Note: the PDK is modified. The flow below ran on IHP SG13G2 with a modified .lib file, in which the cells' delays, pin capacitances and power were randomly rescaled. The results are therefore not those of the original IHP SG13G2. The other PDK files (.lef, .gds, wire RC) are unchanged.

`src/rtl/mem_arb_pkg.sv`:
```
// Shared types and defaults for the round-robin memory arbiter.
// Holds the read-return tag layout and the out-of-range helper.
package mem_arb_pkg;

    localparam int DEF_NUM_REQ = 2;
    localparam int DEF_DW      = 32;
    localparam int DEF_AW      = 8;
    localparam int DEF_DEPTH   = 64;
    localparam int DEF_RD_LAT  = 1;
    localparam int ID_W        = 3;

    typedef struct packed {
        logic            valid;
        logic [ID_W-1:0] id;
        logic            err;
    } rd_tag_t;

    function automatic logic oob(input logic [31:0] addr,
                                 input int unsigned depth);
        return addr >= depth;
    endfunction

endpackage

```
`src/rtl/mem_rr_arbiter_if.sv`:
```
// Client command/return bus plus the memory-facing port.
// slave = arbiter side, master = clients/memory side.
interface mem_rr_arbiter_if
    import mem_arb_pkg::*;
#(
    parameter int NUM_REQ = DEF_NUM_REQ,
    parameter int DW      = DEF_DW,
    parameter int AW      = DEF_AW
);
    logic [NUM_REQ-1:0]    req;
    logic [NUM_REQ-1:0]    we;
    logic [NUM_REQ*AW-1:0] addr;
    logic [NUM_REQ*DW-1:0] wdata;
    logic [NUM_REQ-1:0]    gnt;
    logic [NUM_REQ-1:0]    rd_valid;
    logic [DW-1:0]         rd_data;
    logic                  rd_err;
    logic                  mem_write_enable;
    logic [AW-1:0]         mem_address;
    logic [DW-1:0]         mem_data_in;
    logic [DW-1:0]         mem_data_out;

    modport slave (
        input  req, we, addr, wdata, mem_data_out,
        output gnt, rd_valid, rd_data, rd_err,
        output mem_write_enable, mem_address, mem_data_in
    );

    modport master (
        output req, we, addr, wdata, mem_data_out,
        input  gnt, rd_valid, rd_data, rd_err,
        input  mem_write_enable, mem_address, mem_data_in
    );

endinterface

```
`src/rtl/rr_arbiter.sv`:
```
// Round-robin picker: first request at or after the pointer wins.
// Owns the priority pointer, which moves past each winner.
module rr_arbiter #(
    parameter int NUM_REQ = 2,
    localparam int IDW    = $clog2(NUM_REQ)
) (
    input  logic               clk,
    input  logic               rst,
    input  logic [NUM_REQ-1:0] req,
    output logic [NUM_REQ-1:0] gnt,
    output logic [IDW-1:0]     gnt_id,
    output logic               any
);

    logic [IDW-1:0] ptr;
    int             idx;

    always_comb begin
        gnt    = '0;
        gnt_id = '0;
        any    = 1'b0;
        idx    = 0;
        for (int k = 0; k < NUM_REQ; k++) begin
            idx = int'(ptr) + k;
            if (idx >= NUM_REQ) idx = idx - NUM_REQ;
            if (!any && !rst && req[idx]) begin
                any    = 1'b1;
                gnt_id = IDW'(idx);
            end
        end
        if (any) gnt = NUM_REQ'(1) << gnt_id;
    end

    always_ff @(posedge clk) begin
        if (rst) begin
            ptr <= '0;
        end else if (any) begin
            if (gnt_id == IDW'(NUM_REQ - 1)) ptr <= '0;
            else                             ptr <= gnt_id + IDW'(1);
        end
    end

endmodule

```
`src/rtl/mem_rr_arbiter.sv`:
```
// Shares one single-port memory between NUM_REQ clients, one command per cycle.
// Registers the memory command and steers read data back by tag.
module mem_rr_arbiter
    import mem_arb_pkg::*;
#(
    parameter int NUM_REQ    = DEF_NUM_REQ,
    parameter int DW         = DEF_DW,
    parameter int AW         = DEF_AW,
    parameter int DEPTH      = DEF_DEPTH,
    parameter int MEM_RD_LAT = DEF_RD_LAT
) (
    input logic             clk,
    input logic             rst,
    mem_rr_arbiter_if.slave bus
);

    localparam int IDW = $clog2(NUM_REQ);

    logic [NUM_REQ-1:0] gnt;
    logic [IDW-1:0]     gid;
    logic               any;
    logic [AW-1:0]      sel_addr;
    logic [DW-1:0]      sel_wdata;
    logic               sel_we;
    logic               sel_oob;

    rd_tag_t iss_tag;
    rd_tag_t pipe [MEM_RD_LAT];
    rd_tag_t tail;

    rr_arbiter #(.NUM_REQ(NUM_REQ)) u_rr (
        .clk    (clk),
        .rst    (rst),
        .req    (bus.req),
        .gnt    (gnt),
        .gnt_id (gid),
        .any    (any)
    );

    assign bus.gnt   = gnt;
    assign sel_addr  = bus.addr[int'(gid)*AW +: AW];
    assign sel_wdata = bus.wdata[int'(gid)*DW +: DW];
    assign sel_we    = bus.we[gid];
    assign sel_oob   = oob(32'(sel_addr), DEPTH);

    always_ff @(posedge clk) begin
        if (rst) begin
            bus.mem_write_enable <= 1'b0;
            bus.mem_address      <= '0;
            bus.mem_data_in      <= '0;
            iss_tag              <= '0;
        end else begin
            bus.mem_write_enable <= any & sel_we & ~sel_oob;
            if (any) begin
                bus.mem_address <= sel_addr;
                bus.mem_data_in <= sel_wdata;
            end
            iss_tag.valid <= any & ~sel_we;
            iss_tag.id    <= ID_W'(gid);
            iss_tag.err   <= sel_oob;
        end
    end

    // Tag travels alongside the memory read so the return lines up with data_out.
    always_ff @(posedge clk) begin
        if (rst) begin
            for (int k = 0; k < MEM_RD_LAT; k++) pipe[k] <= '0;
        end else begin
            pipe[0] <= iss_tag;
            for (int k = 1; k < MEM_RD_LAT; k++) pipe[k] <= pipe[k-1];
        end
    end

    assign tail         = pipe[MEM_RD_LAT-1];
    assign bus.rd_valid = tail.valid ? (NUM_REQ'(1) << tail.id) : '0;
    assign bus.rd_err   = tail.valid & tail.err;
    assign bus.rd_data  = (tail.valid & ~tail.err) ? bus.mem_data_out : '0;

endmodule

```
`src/flat_wrapper.sv`:
```
// flat-port wrapper written by rule: the top's interface ports become plain ports
module mem_rr_arbiter_flat import mem_arb_pkg::*;
#(
    parameter int NUM_REQ    = DEF_NUM_REQ,
    parameter int DW         = DEF_DW,
    parameter int AW         = DEF_AW,
    parameter int DEPTH      = DEF_DEPTH,
    parameter int MEM_RD_LAT = DEF_RD_LAT
)
  (clk, rst, bus_req, bus_we, bus_addr, bus_wdata, bus_mem_data_out, bus_gnt, bus_rd_valid, bus_rd_data, bus_rd_err, bus_mem_write_enable, bus_mem_address, bus_mem_data_in);
  mem_rr_arbiter_if #(.NUM_REQ(NUM_REQ), .DW(DW), .AW(AW)) bus_i ();
  input logic clk;
  input logic rst;
  input wire logic [$bits(bus_i.req)-1:0] bus_req;
  input wire logic [$bits(bus_i.we)-1:0] bus_we;
  input wire logic [$bits(bus_i.addr)-1:0] bus_addr;
  input wire logic [$bits(bus_i.wdata)-1:0] bus_wdata;
  input wire logic [$bits(bus_i.mem_data_out)-1:0] bus_mem_data_out;
  output wire logic [$bits(bus_i.gnt)-1:0] bus_gnt;
  output wire logic [$bits(bus_i.rd_valid)-1:0] bus_rd_valid;
  output wire logic [$bits(bus_i.rd_data)-1:0] bus_rd_data;
  output wire logic [$bits(bus_i.rd_err)-1:0] bus_rd_err;
  output wire logic [$bits(bus_i.mem_write_enable)-1:0] bus_mem_write_enable;
  output wire logic [$bits(bus_i.mem_address)-1:0] bus_mem_address;
  output wire logic [$bits(bus_i.mem_data_in)-1:0] bus_mem_data_in;
  assign bus_i.req = bus_req;
  assign bus_i.we = bus_we;
  assign bus_i.addr = bus_addr;
  assign bus_i.wdata = bus_wdata;
  assign bus_i.mem_data_out = bus_mem_data_out;
  assign bus_gnt = bus_i.gnt;
  assign bus_rd_valid = bus_i.rd_valid;
  assign bus_rd_data = bus_i.rd_data;
  assign bus_rd_err = bus_i.rd_err;
  assign bus_mem_write_enable = bus_i.mem_write_enable;
  assign bus_mem_address = bus_i.mem_address;
  assign bus_mem_data_in = bus_i.mem_data_in;
  mem_rr_arbiter #(.NUM_REQ(NUM_REQ), .DW(DW), .AW(AW), .DEPTH(DEPTH), .MEM_RD_LAT(MEM_RD_LAT)) u_core (.clk(clk), .rst(rst), .bus(bus_i));
endmodule
```
`config.mk`:
```
export PLATFORM = ihp-sg13g2
export DESIGN_NAME = mem_rr_arbiter_flat
export DESIGN_NICKNAME = d
export VERILOG_FILES = /design/src/rtl/mem_arb_pkg.sv /design/src/rtl/mem_rr_arbiter_if.sv /design/src/rtl/rr_arbiter.sv /design/src/rtl/mem_rr_arbiter.sv /design/src/flat_wrapper.sv
export SDC_FILE = /design/constraint.sdc
export NUM_CORES = 1
export LEC_CHECK = 0
export BUFFER_PORTS_ARGS = -buffer_cell sg13g2_buf_2
export CAP_MARGIN = 20
export CORE_MARGIN = 30
export CORE_UTILIZATION = 36
export CTS_CLUSTER_DIAMETER = 120
export DETAILED_ROUTE_END_ITERATION = 12
export LIB_FILES = /design/modified/sg13g2_stdcell_typ_1p20V_25C.lib
export PLACE_DENSITY_LB_ADDON = 0.12
export SETUP_SLACK_MARGIN = 0.2
export SLEW_MARGIN = 20
export SYNTH_ARGS = -nofsm -noshare
export SYNTH_HDL_FRONTEND = slang
export SYNTH_HIERARCHICAL = 1
export SYNTH_SLANG_ARGS = --single-unit
export TNS_END_PERCENT = 20
```
`constraint.sdc`:
```
create_clock -name clk -period 0.8 [get_ports clk]
set_input_delay 0.16 -clock clk [delete_from_list [all_inputs] [get_ports clk]]
set_output_delay 0.16 -clock clk [all_outputs]
set_load 0.01 [all_outputs]
```
`ihp-sg13g2_excerpts/config.mk`:
```
# From ihp-sg13g2/config.mk (excerpt)
# A value set with ?= is a default, which the design's own settings replace.
export DONT_USE_CELLS += \
sg13g2_lgcp_1 \
sg13g2_sighold \
sg13g2_slgcp_1 \
sg13g2_dfrbp_2
export IO_PLACER_V ?= Metal2
export IO_PLACER_H ?= Metal3
export MIN_ROUTING_LAYER    ?= Metal2
export MAX_ROUTING_LAYER    ?= Metal5
```
`ihp-sg13g2_excerpts/tech.lef`:
```
# From ihp-sg13g2/lef/sg13g2_tech.lef (excerpt)
LAYER Metal2
  TYPE ROUTING ;
  DIRECTION VERTICAL ;
  PITCH 0.48 ;
  WIDTH 0.20 ;
END Metal2
LAYER Metal3
  TYPE ROUTING ;
  DIRECTION HORIZONTAL ;
  PITCH 0.42 ;
  WIDTH 0.20 ;
END Metal3
LAYER Metal4
  TYPE ROUTING ;
  DIRECTION VERTICAL ;
  PITCH 0.48 ;
  WIDTH 0.20 ;
END Metal4
LAYER Metal5
  TYPE ROUTING ;
  DIRECTION HORIZONTAL ;
  PITCH 0.42 ;
  WIDTH 0.20 ;
END Metal5
# From ihp-sg13g2/lef/sg13g2_stdcell.lef (excerpt)
SITE CoreSite
  CLASS CORE ;
  SIZE 0.48 BY 3.78 ;
END CoreSite
```
`ihp-sg13g2_excerpts/setRC.tcl`:
```
# From ihp-sg13g2/setRC.tcl (excerpt)
# kohm/um and pF/um, for estimates until the routed wires are extracted.
set_layer_rc -layer Metal2 -resistance 2.53519E-03 -capacitance 1.69121E-04
set_layer_rc -layer Metal3 -resistance 1.54329E-03 -capacitance 1.82832E-04
set_layer_rc -layer Metal4 -resistance 6.31424E-04 -capacitance 1.66454E-04
set_layer_rc -layer Metal5 -resistance 6.84051E-04 -capacitance 8.57431E-05
set_wire_rc -signal -resistance 2.07259E-03 -capacitance 1.73072E-04
set_wire_rc -clock -resistance 2.48603E-03 -capacitance 1.44812E-04
```
`ihp-sg13g2_excerpts/modified/cells.lib`:
```
/* Modified .lib (not the original IHP SG13G2 values) */
/* Excerpt of the modified library that the flow read. Cells: for some kinds of gate, the type with
   the most total area after synthesis (run 1). It also covers part of the worst setup path after
   layout (run 1). Delay tables are given for some arcs of that path, cut to the rows and columns
   near its slews and loads. Further tables are examples, with their first few index points only.
   Everything else is left out. */
/* /design/modified/sg13g2_stdcell_typ_1p20V_25C.lib (modified) */
library (sg13g2_stdcell_typ_1p20V_25C) {
  delay_model : table_lookup;
  capacitive_load_unit (1,pf);
  leakage_power_unit : "1pW";
  time_unit : "1ns";
  voltage_unit : "1V";
  nom_voltage : 1.2;
  power_lut_template (POWER_7x7ds1) {
    variable_1 : input_transition_time;
    variable_2 : total_output_net_capacitance;
  }
  lu_table_template (TIMING_DELAY_7x7ds1) {
    variable_1 : input_net_transition;
    variable_2 : total_output_net_capacitance;
  }
  power_lut_template (passive_POWER_7x1ds1) {
    variable_1 : input_transition_time;
  }
  cell (sg13g2_a21oi_1) {
    area : 9.072;
    cell_leakage_power : 174.005;
    pin (Y) {
      direction : "output";
      function : "!((A1*A2)+B1)";
      timing () {
        related_pin : "A1";
        timing_sense : negative_unate;
        timing_type : combinational;
        cell_rise (TIMING_DELAY_7x7ds1) {
          index_1 ("0.0186, 0.0966, 0.174");
          index_2 ("0.001, 0.0234, 0.039");
          values ( \
            "0.027677, 0.105435, 0.158554", \
            "0.0428622, 0.124586, 0.177955", \
            "0.0511746, 0.140687, 0.194735" \
          );
        }
      }
      internal_power () {
        related_pin : "B1";
        rise_power (POWER_7x7ds1) {
          index_1 ("0.0186, 0.0966, 0.174");
          index_2 ("0.001, 0.0234");
          values ( \
            "0.00251345, 0.00301494", \
            "0.00244683, 0.00273601", \
            "0.00261942, 0.00265021" \
          );
        }
      }
    }
    pin (A1) {
      direction : "input";
      capacitance : 0.00232072;
      rise_capacitance : 0.00229916;
      fall_capacitance : 0.00234228;
    }
    pin (A2) {
      direction : "input";
      capacitance : 0.00234811;
      rise_capacitance : 0.00238378;
      fall_capacitance : 0.00231243;
    }
    pin (B1) {
      direction : "input";
      capacitance : 0.00221628;
      rise_capacitance : 0.00227058;
      fall_capacitance : 0.002162;
    }
  }
  cell (sg13g2_and2_1) {
    area : 9.072;
    cell_leakage_power : 255.955;
    pin (X) {
      direction : "output";
      function : "(A*B)";
      timing () {
        related_pin : "B";
        timing_sense : positive_unate;
        timing_type : combinational;
        cell_rise (TIMING_DELAY_7x7ds1) {
          index_1 ("0.0186, 0.0966, 0.174");
          index_2 ("0.001, 0.0234");
          values ( \
            "0.0375581, 0.0740447", \
            "0.0539445, 0.0908494", \
            "0.0651158, 0.102656" \
          );
        }
      }
    }
    pin (A) {
      direction : "input";
      capacitance : 0.00205947;
      rise_capacitance : 0.00206094;
      fall_capacitance : 0.002058;
    }
    pin (B) {
      direction : "input";
      capacitance : 0.00205426;
      rise_capacitance : 0.0020975;
      fall_capacitance : 0.00201102;
    }
  }
  cell (sg13g2_buf_2) {
    area : 9.072;
    cell_leakage_power : 372.167;
    pin (X) {
      direction : "output";
      function : "A";
      timing () {
        related_pin : "A";
        timing_sense : positive_unate;
        timing_type : combinational;
        cell_rise (TIMING_DELAY_7x7ds1) {
          index_1 ("0.0186, 0.0966");
          index_2 ("0.001, 0.0468");
          values ( \
            "0.0319589, 0.0719351", \
            "0.0532998, 0.0938921" \
          );
        }
      }
    }
    pin (A) {
      direction : "input";
      capacitance : 0.00233114;
      rise_capacitance : 0.00237007;
      fall_capacitance : 0.00229221;
    }
  }
  cell (sg13g2_buf_8) {
    area : 23.5872;
    pin (X) {
      direction : "output";
      function : "A";
      timing () {
        related_pin : "A";
        timing_sense : positive_unate;
        timing_type : combinational;
        cell_rise (TIMING_DELAY_7x7ds1) {
          index_1 ("0.0186, 0.0966, 0.174");
          index_2 ("0.001, 0.1872, 0.312");
          values ( \
            "0.0318461, 0.0733653, 0.0983695", \
            "0.0533967, 0.0955861, 0.120505", \
            "0.0674173, 0.110726, 0.135592" \
          );
        }
      }
    }
    pin (A) {
      direction : "input";
      capacitance : 0.00762354;
      rise_capacitance : 0.00775088;
      fall_capacitance : 0.00749622;
    }
  }
  cell (sg13g2_dfrbpq_1) {
    area : 48.9888;
    cell_leakage_power : 883.193;
    pin (Q) {
      direction : "output";
      function : "IQ";
    }
    pin (CLK) {
      direction : "input";
      capacitance : 0.00216035;
      rise_capacitance : 0.00231609;
      fall_capacitance : 0.00197865;
      internal_power () {
        rise_power (passive_POWER_7x1ds1) {
          index_1 ("0.0186, 0.0966");
          values ( \
            "0.0130352, 0.0125794" \
          );
        }
      }
    }
    pin (D) {
      direction : "input";
      capacitance : 0.0011073;
      rise_capacitance : 0.00109943;
      fall_capacitance : 0.00111518;
    }
    pin (RESET_B) {
      direction : "input";
      capacitance : 0.00396759;
      rise_capacitance : 0.00397534;
      fall_capacitance : 0.00396114;
    }
    ff (IQ,IQN) {
      clear : "RESET_B'";
      clocked_on : "CLK";
      next_state : "D";
    }
  }
  cell (sg13g2_dfrbpq_2) {
    area : 50.8032;
    pin (Q) {
      direction : "output";
      function : "IQ";
      timing () {
        related_pin : "CLK";
        timing_sense : non_unate;
        timing_type : rising_edge;
        cell_rise (TIMING_DELAY_7x7ds1) {
          index_1 ("0.0186, 0.0966");
          index_2 ("0.001, 0.0468");
          values ( \
            "0.145707, 0.208143", \
            "0.178374, 0.240803" \
          );
        }
      }
    }
    pin (CLK) {
      direction : "input";
      capacitance : 0.00216767;
      rise_capacitance : 0.00232367;
      fall_capacitance : 0.00198565;
    }
    pin (D) {
      direction : "input";
      capacitance : 0.00111016;
      rise_capacitance : 0.0011024;
      fall_capacitance : 0.00111793;
    }
    pin (RESET_B) {
      direction : "input";
      capacitance : 0.00400196;
      rise_capacitance : 0.00401004;
      fall_capacitance : 0.00399523;
    }
    ff (IQ,IQN) {
      clear : "RESET_B'";
      clocked_on : "CLK";
      next_state : "D";
    }
  }
  cell (sg13g2_inv_2) {
    area : 7.2576;
    cell_leakage_power : 240.576;
    pin (Y) {
      direction : "output";
      function : "!(A)";
      timing () {
        related_pin : "A";
        timing_sense : negative_unate;
        timing_type : combinational;
        cell_rise (TIMING_DELAY_7x7ds1) {
          index_1 ("0.0186, 0.0966, 0.174");
          index_2 ("0.001, 0.0468");
          values ( \
            "0.0107291, 0.0505813", \
            "0.0201981, 0.0760296", \
            "0.0247959, 0.096063" \
          );
        }
      }
    }
    pin (A) {
      direction : "input";
      capacitance : 0.00493715;
      rise_capacitance : 0.00502547;
      fall_capacitance : 0.00484881;
    }
  }
  cell (sg13g2_mux2_1) {
    area : 18.144;
    cell_leakage_power : 465.581;
    pin (X) {
      direction : "output";
      function : "(!S*A0)+(S*A1)";
      timing () {
        related_pin : "A0";
        timing_sense : positive_unate;
        timing_type : combinational;
        cell_rise (TIMING_DELAY_7x7ds1) {
          index_1 ("0.0186, 0.0966, 0.174");
          index_2 ("0.001, 0.0234, 0.039");
          values ( \
            "0.0443246, 0.0839456, 0.10885", \
            "0.0642493, 0.104057, 0.129016", \
            "0.0778078, 0.118117, 0.143155" \
          );
        }
      }
    }
    pin (A0) {
      direction : "input";
      capacitance : 0.00191858;
      rise_capacitance : 0.00194788;
      fall_capacitance : 0.00188928;
    }
    pin (A1) {
      direction : "input";
      capacitance : 0.00199038;
      rise_capacitance : 0.00201956;
      fall_capacitance : 0.0019612;
    }
    pin (S) {
      direction : "input";
      capacitance : 0.00348471;
      rise_capacitance : 0.00351665;
      fall_capacitance : 0.00345278;
    }
  }
  cell (sg13g2_nand2b_1) {
    area : 9.072;
    cell_leakage_power : 254.664;
    pin (Y) {
      direction : "output";
      function : "!(!A_N*B)";
      timing () {
        related_pin : "A_N";
        timing_sense : positive_unate;
        timing_type : combinational;
        cell_rise (TIMING_DELAY_7x7ds1) {
          index_1 ("0.0186, 0.0966, 0.174");
          index_2 ("0.001, 0.0234");
          values ( \
            "0.0276076, 0.0623084", \
            "0.0452838, 0.0802871", \
            "0.0564318, 0.0917552" \
          );
        }
      }
    }
    pin (A_N) {
      direction : "input";
      capacitance : 0.00219734;
      rise_capacitance : 0.00222666;
      fall_capacitance : 0.00216801;
    }
    pin (B) {
      direction : "input";
      capacitance : 0.00296486;
      rise_capacitance : 0.00308084;
      fall_capacitance : 0.0028489;
    }
  }
  cell (sg13g2_nor2b_1) {
    area : 9.072;
    cell_leakage_power : 222.741;
    pin (Y) {
      direction : "output";
      function : "!(A+!B_N)";
    }
    pin (A) {
      direction : "input";
      capacitance : 0.00274807;
      rise_capacitance : 0.00281754;
      fall_capacitance : 0.00267861;
    }
    pin (B_N) {
      direction : "input";
      capacitance : 0.00212997;
      rise_capacitance : 0.00215836;
      fall_capacitance : 0.0021016;
    }
  }
  cell (sg13g2_nor2b_2) {
    area : 12.7008;
    pin (Y) {
      direction : "output";
      function : "!(A+!B_N)";
      timing () {
        related_pin : "B_N";
        timing_sense : positive_unate;
        timing_type : combinational;
        cell_rise (TIMING_DELAY_7x7ds1) {
          index_1 ("0.0186, 0.0966");
          index_2 ("0.001, 0.0468, 0.078");
          values ( \
            "0.0400642, 0.109131, 0.154928", \
            "0.0594578, 0.128585, 0.174527" \
          );
        }
      }
    }
    pin (A) {
      direction : "input";
      capacitance : 0.00533135;
      rise_capacitance : 0.0054783;
      fall_capacitance : 0.00518441;
    }
    pin (B_N) {
      direction : "input";
      capacitance : 0.00251964;
      rise_capacitance : 0.00256152;
      fall_capacitance : 0.00247776;
    }
  }
  cell (sg13g2_o21ai_1) {
    area : 9.072;
    cell_leakage_power : 184.894;
    pin (Y) {
      direction : "output";
      function : "!((A1+A2)*B1)";
      timing () {
        related_pin : "A1";
        timing_sense : negative_unate;
        timing_type : combinational;
        cell_rise (TIMING_DELAY_7x7ds1) {
          index_1 ("0.0186, 0.0966, 0.174");
          index_2 ("0.001, 0.0234, 0.039");
          values ( \
            "0.0334207, 0.111813, 0.165492", \
            "0.0476741, 0.128016, 0.181836", \
            "0.056942, 0.141882, 0.1959" \
          );
        }
      }
      internal_power () {
        related_pin : "B1";
        rise_power (POWER_7x7ds1) {
          index_1 ("0.0186, 0.0966");
          index_2 ("0.001, 0.0234, 0.039");
          values ( \
            "0.00146722, 0.00191215, 0.00190555", \
            "0.00133435, 0.00170767, 0.00174143" \
          );
        }
      }
    }
    pin (A1) {
      direction : "input";
      capacitance : 0.00246123;
      rise_capacitance : 0.00252885;
      fall_capacitance : 0.00239361;
    }
    pin (A2) {
      direction : "input";
      capacitance : 0.00243864;
      rise_capacitance : 0.0025751;
      fall_capacitance : 0.00230217;
    }
    pin (B1) {
      direction : "input";
      capacitance : 0.00234303;
      rise_capacitance : 0.00240872;
      fall_capacitance : 0.00227734;
    }
  }
  cell (sg13g2_or3_1) {
    area : 12.7008;
    cell_leakage_power : 203.611;
    pin (X) {
      direction : "output";
      function : "(A+B+C)";
      timing () {
        related_pin : "A";
        timing_sense : positive_unate;
        timing_type : combinational;
        cell_rise (TIMING_DELAY_7x7ds1) {
          index_1 ("0.0186, 0.0966");
          index_2 ("0.001, 0.0234");
          values ( \
            "0.0335693, 0.0687424", \
            "0.0548298, 0.090208" \
          );
        }
      }
    }
    pin (A) {
      direction : "input";
      capacitance : 0.00191973;
      rise_capacitance : 0.00192756;
      fall_capacitance : 0.00191191;
    }
    pin (B) {
      direction : "input";
      capacitance : 0.00187045;
      rise_capacitance : 0.00189764;
      fall_capacitance : 0.00184325;
    }
    pin (C) {
      direction : "input";
      capacitance : 0.00177828;
      rise_capacitance : 0.00184955;
      fall_capacitance : 0.00170702;
    }
  }
  cell (sg13g2_tiehi) {
    area : 7.2576;
    cell_leakage_power : 87.0991;
    pin (L_HI) {
      direction : "output";
      function : "1";
    }
  }
}
```
The following results are with the modified .lib, not the original.
# Cells and area after synthesis (run 1), for the excerpt's cell types
# synth_cell_usage
lib_cell	count	total_area_um2
dfrbpq_1	48	2351.5
o21ai_1	81	734.8
a21oi_1	42	381.0
nand2b_1	42	381.0
and2_1	35	317.5
buf_2	13	117.9
nor2b_1	6	54.4
buf_8	2	47.2
mux2_1	1	18.1
tiehi	2	14.5
nor2b_2	1	12.7
or3_1	1	12.7
inv_2	1	7.3
other types (7)	18	159.7
total	293	4610.4

# Cell delays on the worst setup path of the routed design (run 1)
# Loads are pin plus wire capacitance. Wire resistance can move a delay away from a plain table lookup.
# layout_launch
kind	register -> output
launch_clk_at_ns	0.1154
# layout_arcs
lib_cell	arc	edge_in_out	wire_delay_in_ns	in_slew_ns	output_load_pF	cell_delay_ns
dfrbpq_2	CLK->Q	rise->rise	0.0000	0.0210	0.0056	0.1530
nor2b_2	B_N->Y	rise->rise	0.0000	0.0236	0.0216	0.0722
buf_8	A->X	rise->rise	0.0002	0.0530	0.0327	0.0484
buf_2	A->X	rise->rise	0.0003	0.0172	0.0108	0.0401
and2_1	B->X	rise->rise	0.0002	0.0186	0.0030	0.0407
buf_2	A->X	rise->rise	0.0000	0.0136	0.0186	0.0458
# layout_path_end
arrival_time_ns	0.5165
t_required_ns	0.6400
path_slack_ns	0.1235

The following results are with the modified .lib, not the original.
==> results of run 1 <==
[per-stage QoR]
step | std cells | worst slack [ns]
2_1_floorplan | 339 | 0.270
3_3_place_gp | 551 | 0.129
3_5_place_dp | 551 | 0.0995
4_1_cts | 568 | 0.118
5_1_grt | 570 | 0.0874
6_report | 570 | 0.123
[final cells by class]
class	count	area (sq um)
timing repair buffer	248	2390
fill	727	5150
clock buffer	9	131
tie	48	348
sequential	48	2360
multi-input combinational	215	1980
inverter	2	12.7
[report_power, final]
group	internal (mW)	switching [mW]
clock	0.514	0.437
combinational	0.505	0.347
sequential	4.08	0.0474
total	5.10	0.831
[per-layer routing]
metal / vias to the layer above / part of all wire, % / track usage (%)
Metal5: - / 0 / 0
Metal4: 0 / 0.13 / 0
Metal3: 10 / 46 / 11.2
Metal2: 1194 / 54 / 16.6
Metal1: 1547 / - / -
[critical path, delay by kind of cell (launching register included)]
family	cells	cell delay, ns
buffers and inverters	3	0.14
DFF	1	0.15
and+or+nand+nor	2	0.11
[flip-flops by register name, indices dropped and copies added (netlist names)]
register,count
u_core/bus.mem_data_in,32
u_core/u_rr/ptr,1
u_core/pipe,3
u_core/iss_tag,3
u_core/bus.mem_write_enable,1
u_core/bus.mem_address,8
[worst max-delay path by stage]
stage | endpoint | startpoint | slack [ns]
after detailed placement | u_core/bus.mem_data_in[25] | bus_req[1] | 0.1
after CTS | bus_rd_data[31] | u_core/pipe[0][2] | 0.12
final | bus_rd_data[25] | u_core/pipe[0][2] | 0.12
after global placement | u_core/bus.mem_data_in[22] | bus_req[1] | 0.13
after floorplan | u_core/bus.mem_write_enable | bus_req[1] | 0.27
after global routing | bus_rd_data[15] | u_core/pipe[0][2] | 0.09
[logic make-up after synthesis]
group	Yosys count	synth area share (%)
AND/OR/NAND/NOR	91	18.2
multiplexers	1	0.394
other	2	0.315
buffers and inverters	28	5.90
AO/OA/AOI/OAI	123	24.2
flip-flops	48	51.0
[cells in the mapped netlist, drive strengths merged]
cell / instances / share of area (%)
nor2: 3 / 0.47
dfrbpq: 48 / 51
nor2b: 7 / 1.5
o21ai: 81 / 16
or3: 1 / 0.28
and4: 1 / 0.31
mux2: 1 / 0.39
nand2b: 43 / 8.6
tiehi: 2 / 0.31
inv: 2 / 0.28
nor3: 1 / 0.20
a21oi: 42 / 8.3
buf: 26 / 5.6
and2: 35 / 6.9
[repair_timing]
| item | 4_1_cts | 5_1_grt |
|---|---|---|
| gates resized for setup | 12 | 16 |
| setup buffers | 8 | 2 |
| endpoints found under the setup margin | 63 | 73 |
| pin swaps | 7 | 11 |
[cells in the final DEF, fill, tap and decap left out, drive strengths merged]
cell type,synthesis,routed
buf,26,257
o21ai,81,81
tiehi,2,48
dfrbpq,48,48
nand2b,43,43
a21oi,42,42
and2,35,35
nor2b,7,7
nor2,3,3
inv,2,2
or3,1,1
mux2,1,1
and4,1,1
nor3,1,1
==> results.toml, run 1 <==
[clock_tree]
cts_tree = "built"
insertion_delay_ns = 0.12
clk_pin_slew_ns = 0.02
cts-htree-levels = 3
postCtsHoldBufs = 0
cts-root-buf = "buf_4"
cts_buffers = 9
clkSinkCount = 48
clock_path_buffers = 2

[global_route]
grt_usage_pct = 6.81
grt_max_degree = 9
grt_pass1_vias = 2844
antenna_found_initial = 0
grt_first_pass_wirelength_mm = 22.0
grt.overflow.total = 0

[sta]
finalMaxSlewViolations = 0
setup-violations-final = 0
timing_hold_violations_final = 0
hold_ws_ns = 0.136
max_slew_margin_pct = 96.7
drv_fanout = 0
rsz0062_at_grt = "yes"
finalSetupTns_ns = 0
final.period_utilization_pct = 84.6
period_needed_ns = 0.677
tightestPinTransition_ns = 0.0839
timing.fmax_mhz = 1480
clock_skew_ns = 0.00271

[route]
wl_per_cell_microns = 27.9
metal2_length_mm = 8.57
vias_per_cell = 4.83
routed_wl_mm = 15.9
vias = 2751
antenna_left = 0
drtIter0Drc = 94
metal4_length_microns = 20
metal3_length_mm = 7.33
drc = 0
drtPass1Iterations = 4

[critical_path]
crit_arrival_ns = 0.52
startpoint_type = "register"
critPathMaxFanout = 6
reg2reg_to = "u_core/bus.mem_write_enable"
crit_type = "register to output port"
r2r.worst_path.cells = 7
rrSetupSlack_ns = 0.18
slowest_stage = "dfrbpq_2"
cpMostUsedCell = "buf_2"
r2r-start = "u_core/u_rr/ptr"
crit_chain = "nor2b_2 -> buf_8 -> buf_2 -> and2_1 -> buf_2"
critPathMaxStageDelay_ns = 0.15
crit_required_ns = 0.64
end_kind = "output port"

[cells_and_area]
final_net_count = 690
num_antenna_cells = 0
drive_gt1_share_pct = 39.3
fin_area_sq_mm = 0.00721
postLayoutCoreUtil_pct = 58.3
area_delta_synth_final_pct = 56.5

[placement]
placed_area_sq_mm = 0.00681
dp_hpwl_mm = 13.5
port_buffers = 195
gp_congestion = 0.621

[synthesis]
yosysSeqAreaShare_pct = 51.0
synth_area_sq_mm = 0.00461
synth_cell_types = 20
synth_cells = 293
ys_seq_elements = 48
syn_avg_cell_area_sq_um = 15.7
ys_warn_count = 5

[worst_hold_path]
whs_endpoint = "u_core/u_rr/ptr"
min_from = "rst"
min-delay-path-class = "input pin to register"
hold_depth = 2

[flow_run]
maxCapViolCount = 0

[floorplan]
die_area_sq_mm = 0.0300
fp.dieW_microns = 173
rows = 29
n_tap_cell = 0
die_y_microns = 173
initial_core_util_pct = 37.3
pin_count = 196
core_sq_mm = 0.0124

[power_and_ir_drop]
ir_drop_mv = 7.34
totalPowerFinal_mw = 5.93
leakagePower_nw = 586
p_per_area_mw_per_mm2 = 822

[run_status]
status = "finished clean"
(Power assumes the default switching activity.)
==> run 2, diff against run 1 <==
--- a/config.mk
+++ b/config.mk
@@ -5,6 +5,7 @@
 export SDC_FILE = /design/constraint.sdc
 export NUM_CORES = 1
 export LEC_CHECK = 0
+export ABC_AREA = 1
 export BUFFER_PORTS_ARGS = -buffer_cell sg13g2_buf_2
 export CAP_MARGIN = 20
 export CORE_MARGIN = 30
The following results are with the modified .lib, not the original.
==> results.toml, run 2 <==
[clock_tree]
cts-root-buf = "buf_4"
clock_path_buffers = 2
insertion_delay_ns = 0.12
cts_tree = "built"
cts-htree-levels = 3
clkSinkCount = 48
postCtsHoldBufs = 0
clk_pin_slew_ns = 0.03
cts_buffers = 9

[placement]
dp_hpwl_mm = 15.6
gp_congestion = 0.595
port_buffers = 195
dp.cells = 688

[route]
drtIter0Drc = 125
vias = 3278
vias_per_cell = 4.64
metal2_length_mm = 9.89
antenna_left = 0
metal4_length_microns = 68
wl_per_cell_microns = 25.5
routed_wl_mm = 18.0
metal3_length_mm = 8.02
drtPass1Iterations = 4
drc = 0

[synthesis]
synth-main-ff-cell = "dfrbpq_1"
synth_top_area_share_pct = 42.1
ys_seq_elements = 48
synthTopCellsByArea = "dfrbpq_1 42%, nor2b_1 19%, nand2_1 16%, a21oi_1 6.5%, inv_1 5.0%"
ys_warn_count = 5
synth_area_sq_mm = 0.00558
synth_top_cell_by_area = "dfrbpq_1"
synth_commonest_cells = "124 x nand2_1, 116 x nor2b_1, 51 x inv_1, 48 x dfrbpq_1, 40 x a21oi_1"
synth_most_common_cell = "nand2_1"
synth_cells = 430
syn_avg_cell_area_sq_um = 13.0
synth_cell_types = 17
yosysSeqAreaShare_pct = 42.1

[critical_path]
end_kind = "output port"
crit_type = "register to output port"
crit_arrival_ns = 0.49
r2r-start = "u_core/u_rr/ptr"
startpoint = "u_core/pipe[0][0]"
crit_required_ns = 0.64
startpoint_type = "register"
critPathMaxFanout = 7

[sta]
drv_fanout = 0
hold_ws_ns = 0.159
period_needed_ns = 0.652
finalMaxSlewViolations = 0
setup-violations-final = 0
tightestPinTransition_ns = 0.103
clock_skew_ns = 0.00540
rsz0062_at_grt = "yes"
timing.fmax_mhz = 1530
max_slew_margin_pct = 95.9
timing_hold_violations_final = 0
final.period_utilization_pct = 81.5
finalSetupTns_ns = 0

[cells_and_area]
final_common_cell = "buf_2"
multi_input_area_sq_mm = 0.00253
drive_gt1_share_pct = 33.7
largest_register_ffs = 32
num_antenna_cells = 0
mostFrequentLayoutCells = "198 x buf_2, 124 x nand2_1, 104 x nor2b_1"
fillCellCount = 927
largest_register = "u_core/bus.mem_data_in"
final_cells = 706
regArea_sq_mm = 0.00235
reg.largest.list = "u_core/bus.mem_data_in x32, u_core/bus.mem_address x8"
final_net_count = 826
postLayoutCoreUtil_pct = 53.3
area_delta_synth_final_pct = 43.1

[floorplan]
die_area_sq_mm = 0.0341
core_sq_mm = 0.0150
die_y_microns = 185
n_tap_cell = 0
initial_core_util_pct = 37.3
fp.dieW_microns = 185
rows = 32
pin_count = 196

[run_status]
status = "finished clean"

[global_route]
grt_pass1_vias = 3429
grt_usage_pct = 6.87
grt_first_pass_wirelength_mm = 25.3
grt_max_degree = 9
antenna_found_initial = 0
grt.overflow.total = 0

[power_and_ir_drop]
p_per_area_mw_per_mm2 = 772
leakagePower_nw = 754
ir_drop_mv = 12.5
totalPowerFinal_mw = 6.17

[flow_run]
maxCapViolCount = 0

[worst_hold_path]
min_from = "bus_req[1]"
min-delay-path-class = "input pin to register"
## run 2: cell types whose count changed after synthesis, moves of 4 or more
| cell | before | now |
|---|---|---|
| nand2_1 | 0 | 124 |
| nor2b_1 | 6 | 116 |
| o21ai_1 | 81 | 4 |
| inv_1 | 1 | 51 |
| nand2b_1 | 42 | 1 |
| and2_1 | 35 | 0 |
| nor2_1 | 3 | 12 |
| buf_1 | 9 | 2 |
| buf_8 | 2 | 7 |
| buf_2 | 13 | 9 |
| buf_4 | 2 | 6 |
## run 2: metrics by stage
stage	setup WS [ns]	instance area, sq um
2_1_floorplan	0.201	5920
3_3_place_gp	0.120	7560
3_5_place_dp	0.0903	7560
4_1_cts	0.138	7900
5_1_grt	0.106	7990
6_report	0.148	7990
## run 2: path summary, 6_finish.rpt
path / end / slack [ns] / cells past startpoint
worst min-delay path: u_core/u_rr/ptr / 0.16 / 4
worst max-delay path: bus_rd_data[10] / 0.15 / 5
worst min register to register: u_core/pipe[0][2] / 0.20 / 1
worst max register to register: u_core/bus.mem_data_in[14] / 0.17 / 9
## run 2: cells by family after synthesis
group,after synthesis,synth area share (%)
AOI/OAI and AO/OA,44,7.15
buffers and inverters,80,13.2
DFF,48,42.1
other,2,0.260
and+or+nand+nor,256,37.2
## run 2: worst max-delay path, stage by stage (launching register included)
cell      delay [ns]
dfrbpq_1        0.15
nand2b_2        0.06
buf_2           0.05
buf_8           0.04
nor2b_1         0.02
buf_2           0.05
## run 2: cell type report
type / count / area share [%]
flip-flops and latches: 48 / 29.5
tie cells: 48 / 4.36
multi-input cells: 300 / 31.7
repair buffers: 247 / 29.1
clock buffers: 9 / 1.64
inverters: 54 / 3.75
## run 2: where the power goes
part,switching [mW],total [mW],internal (mW)
registers,0.0444,4.12,4.08
logic,0.430,1.06,0.633
clock network,0.469,0.985,0.515
## run 2: repair_timing
item | 4_1_cts | 5_1_grt
setup endpoints to repair | 66 | 77
pin swaps | 2 | 0
hold endpoints to repair | 0 | 0
setup buffers | 9 | 0
gates resized for setup | 26 | 14
## run 2: routing by layer
layer | share of wire, % | global-route usage, % | up-vias
Metal1 | - | - | 1815
Metal2 | 55 | 17.6 | 1445
Metal3 | 45 | 10.6 | 18
Metal4 | 0.38 | 0 | 0
Metal5 | 0 | 0 | -
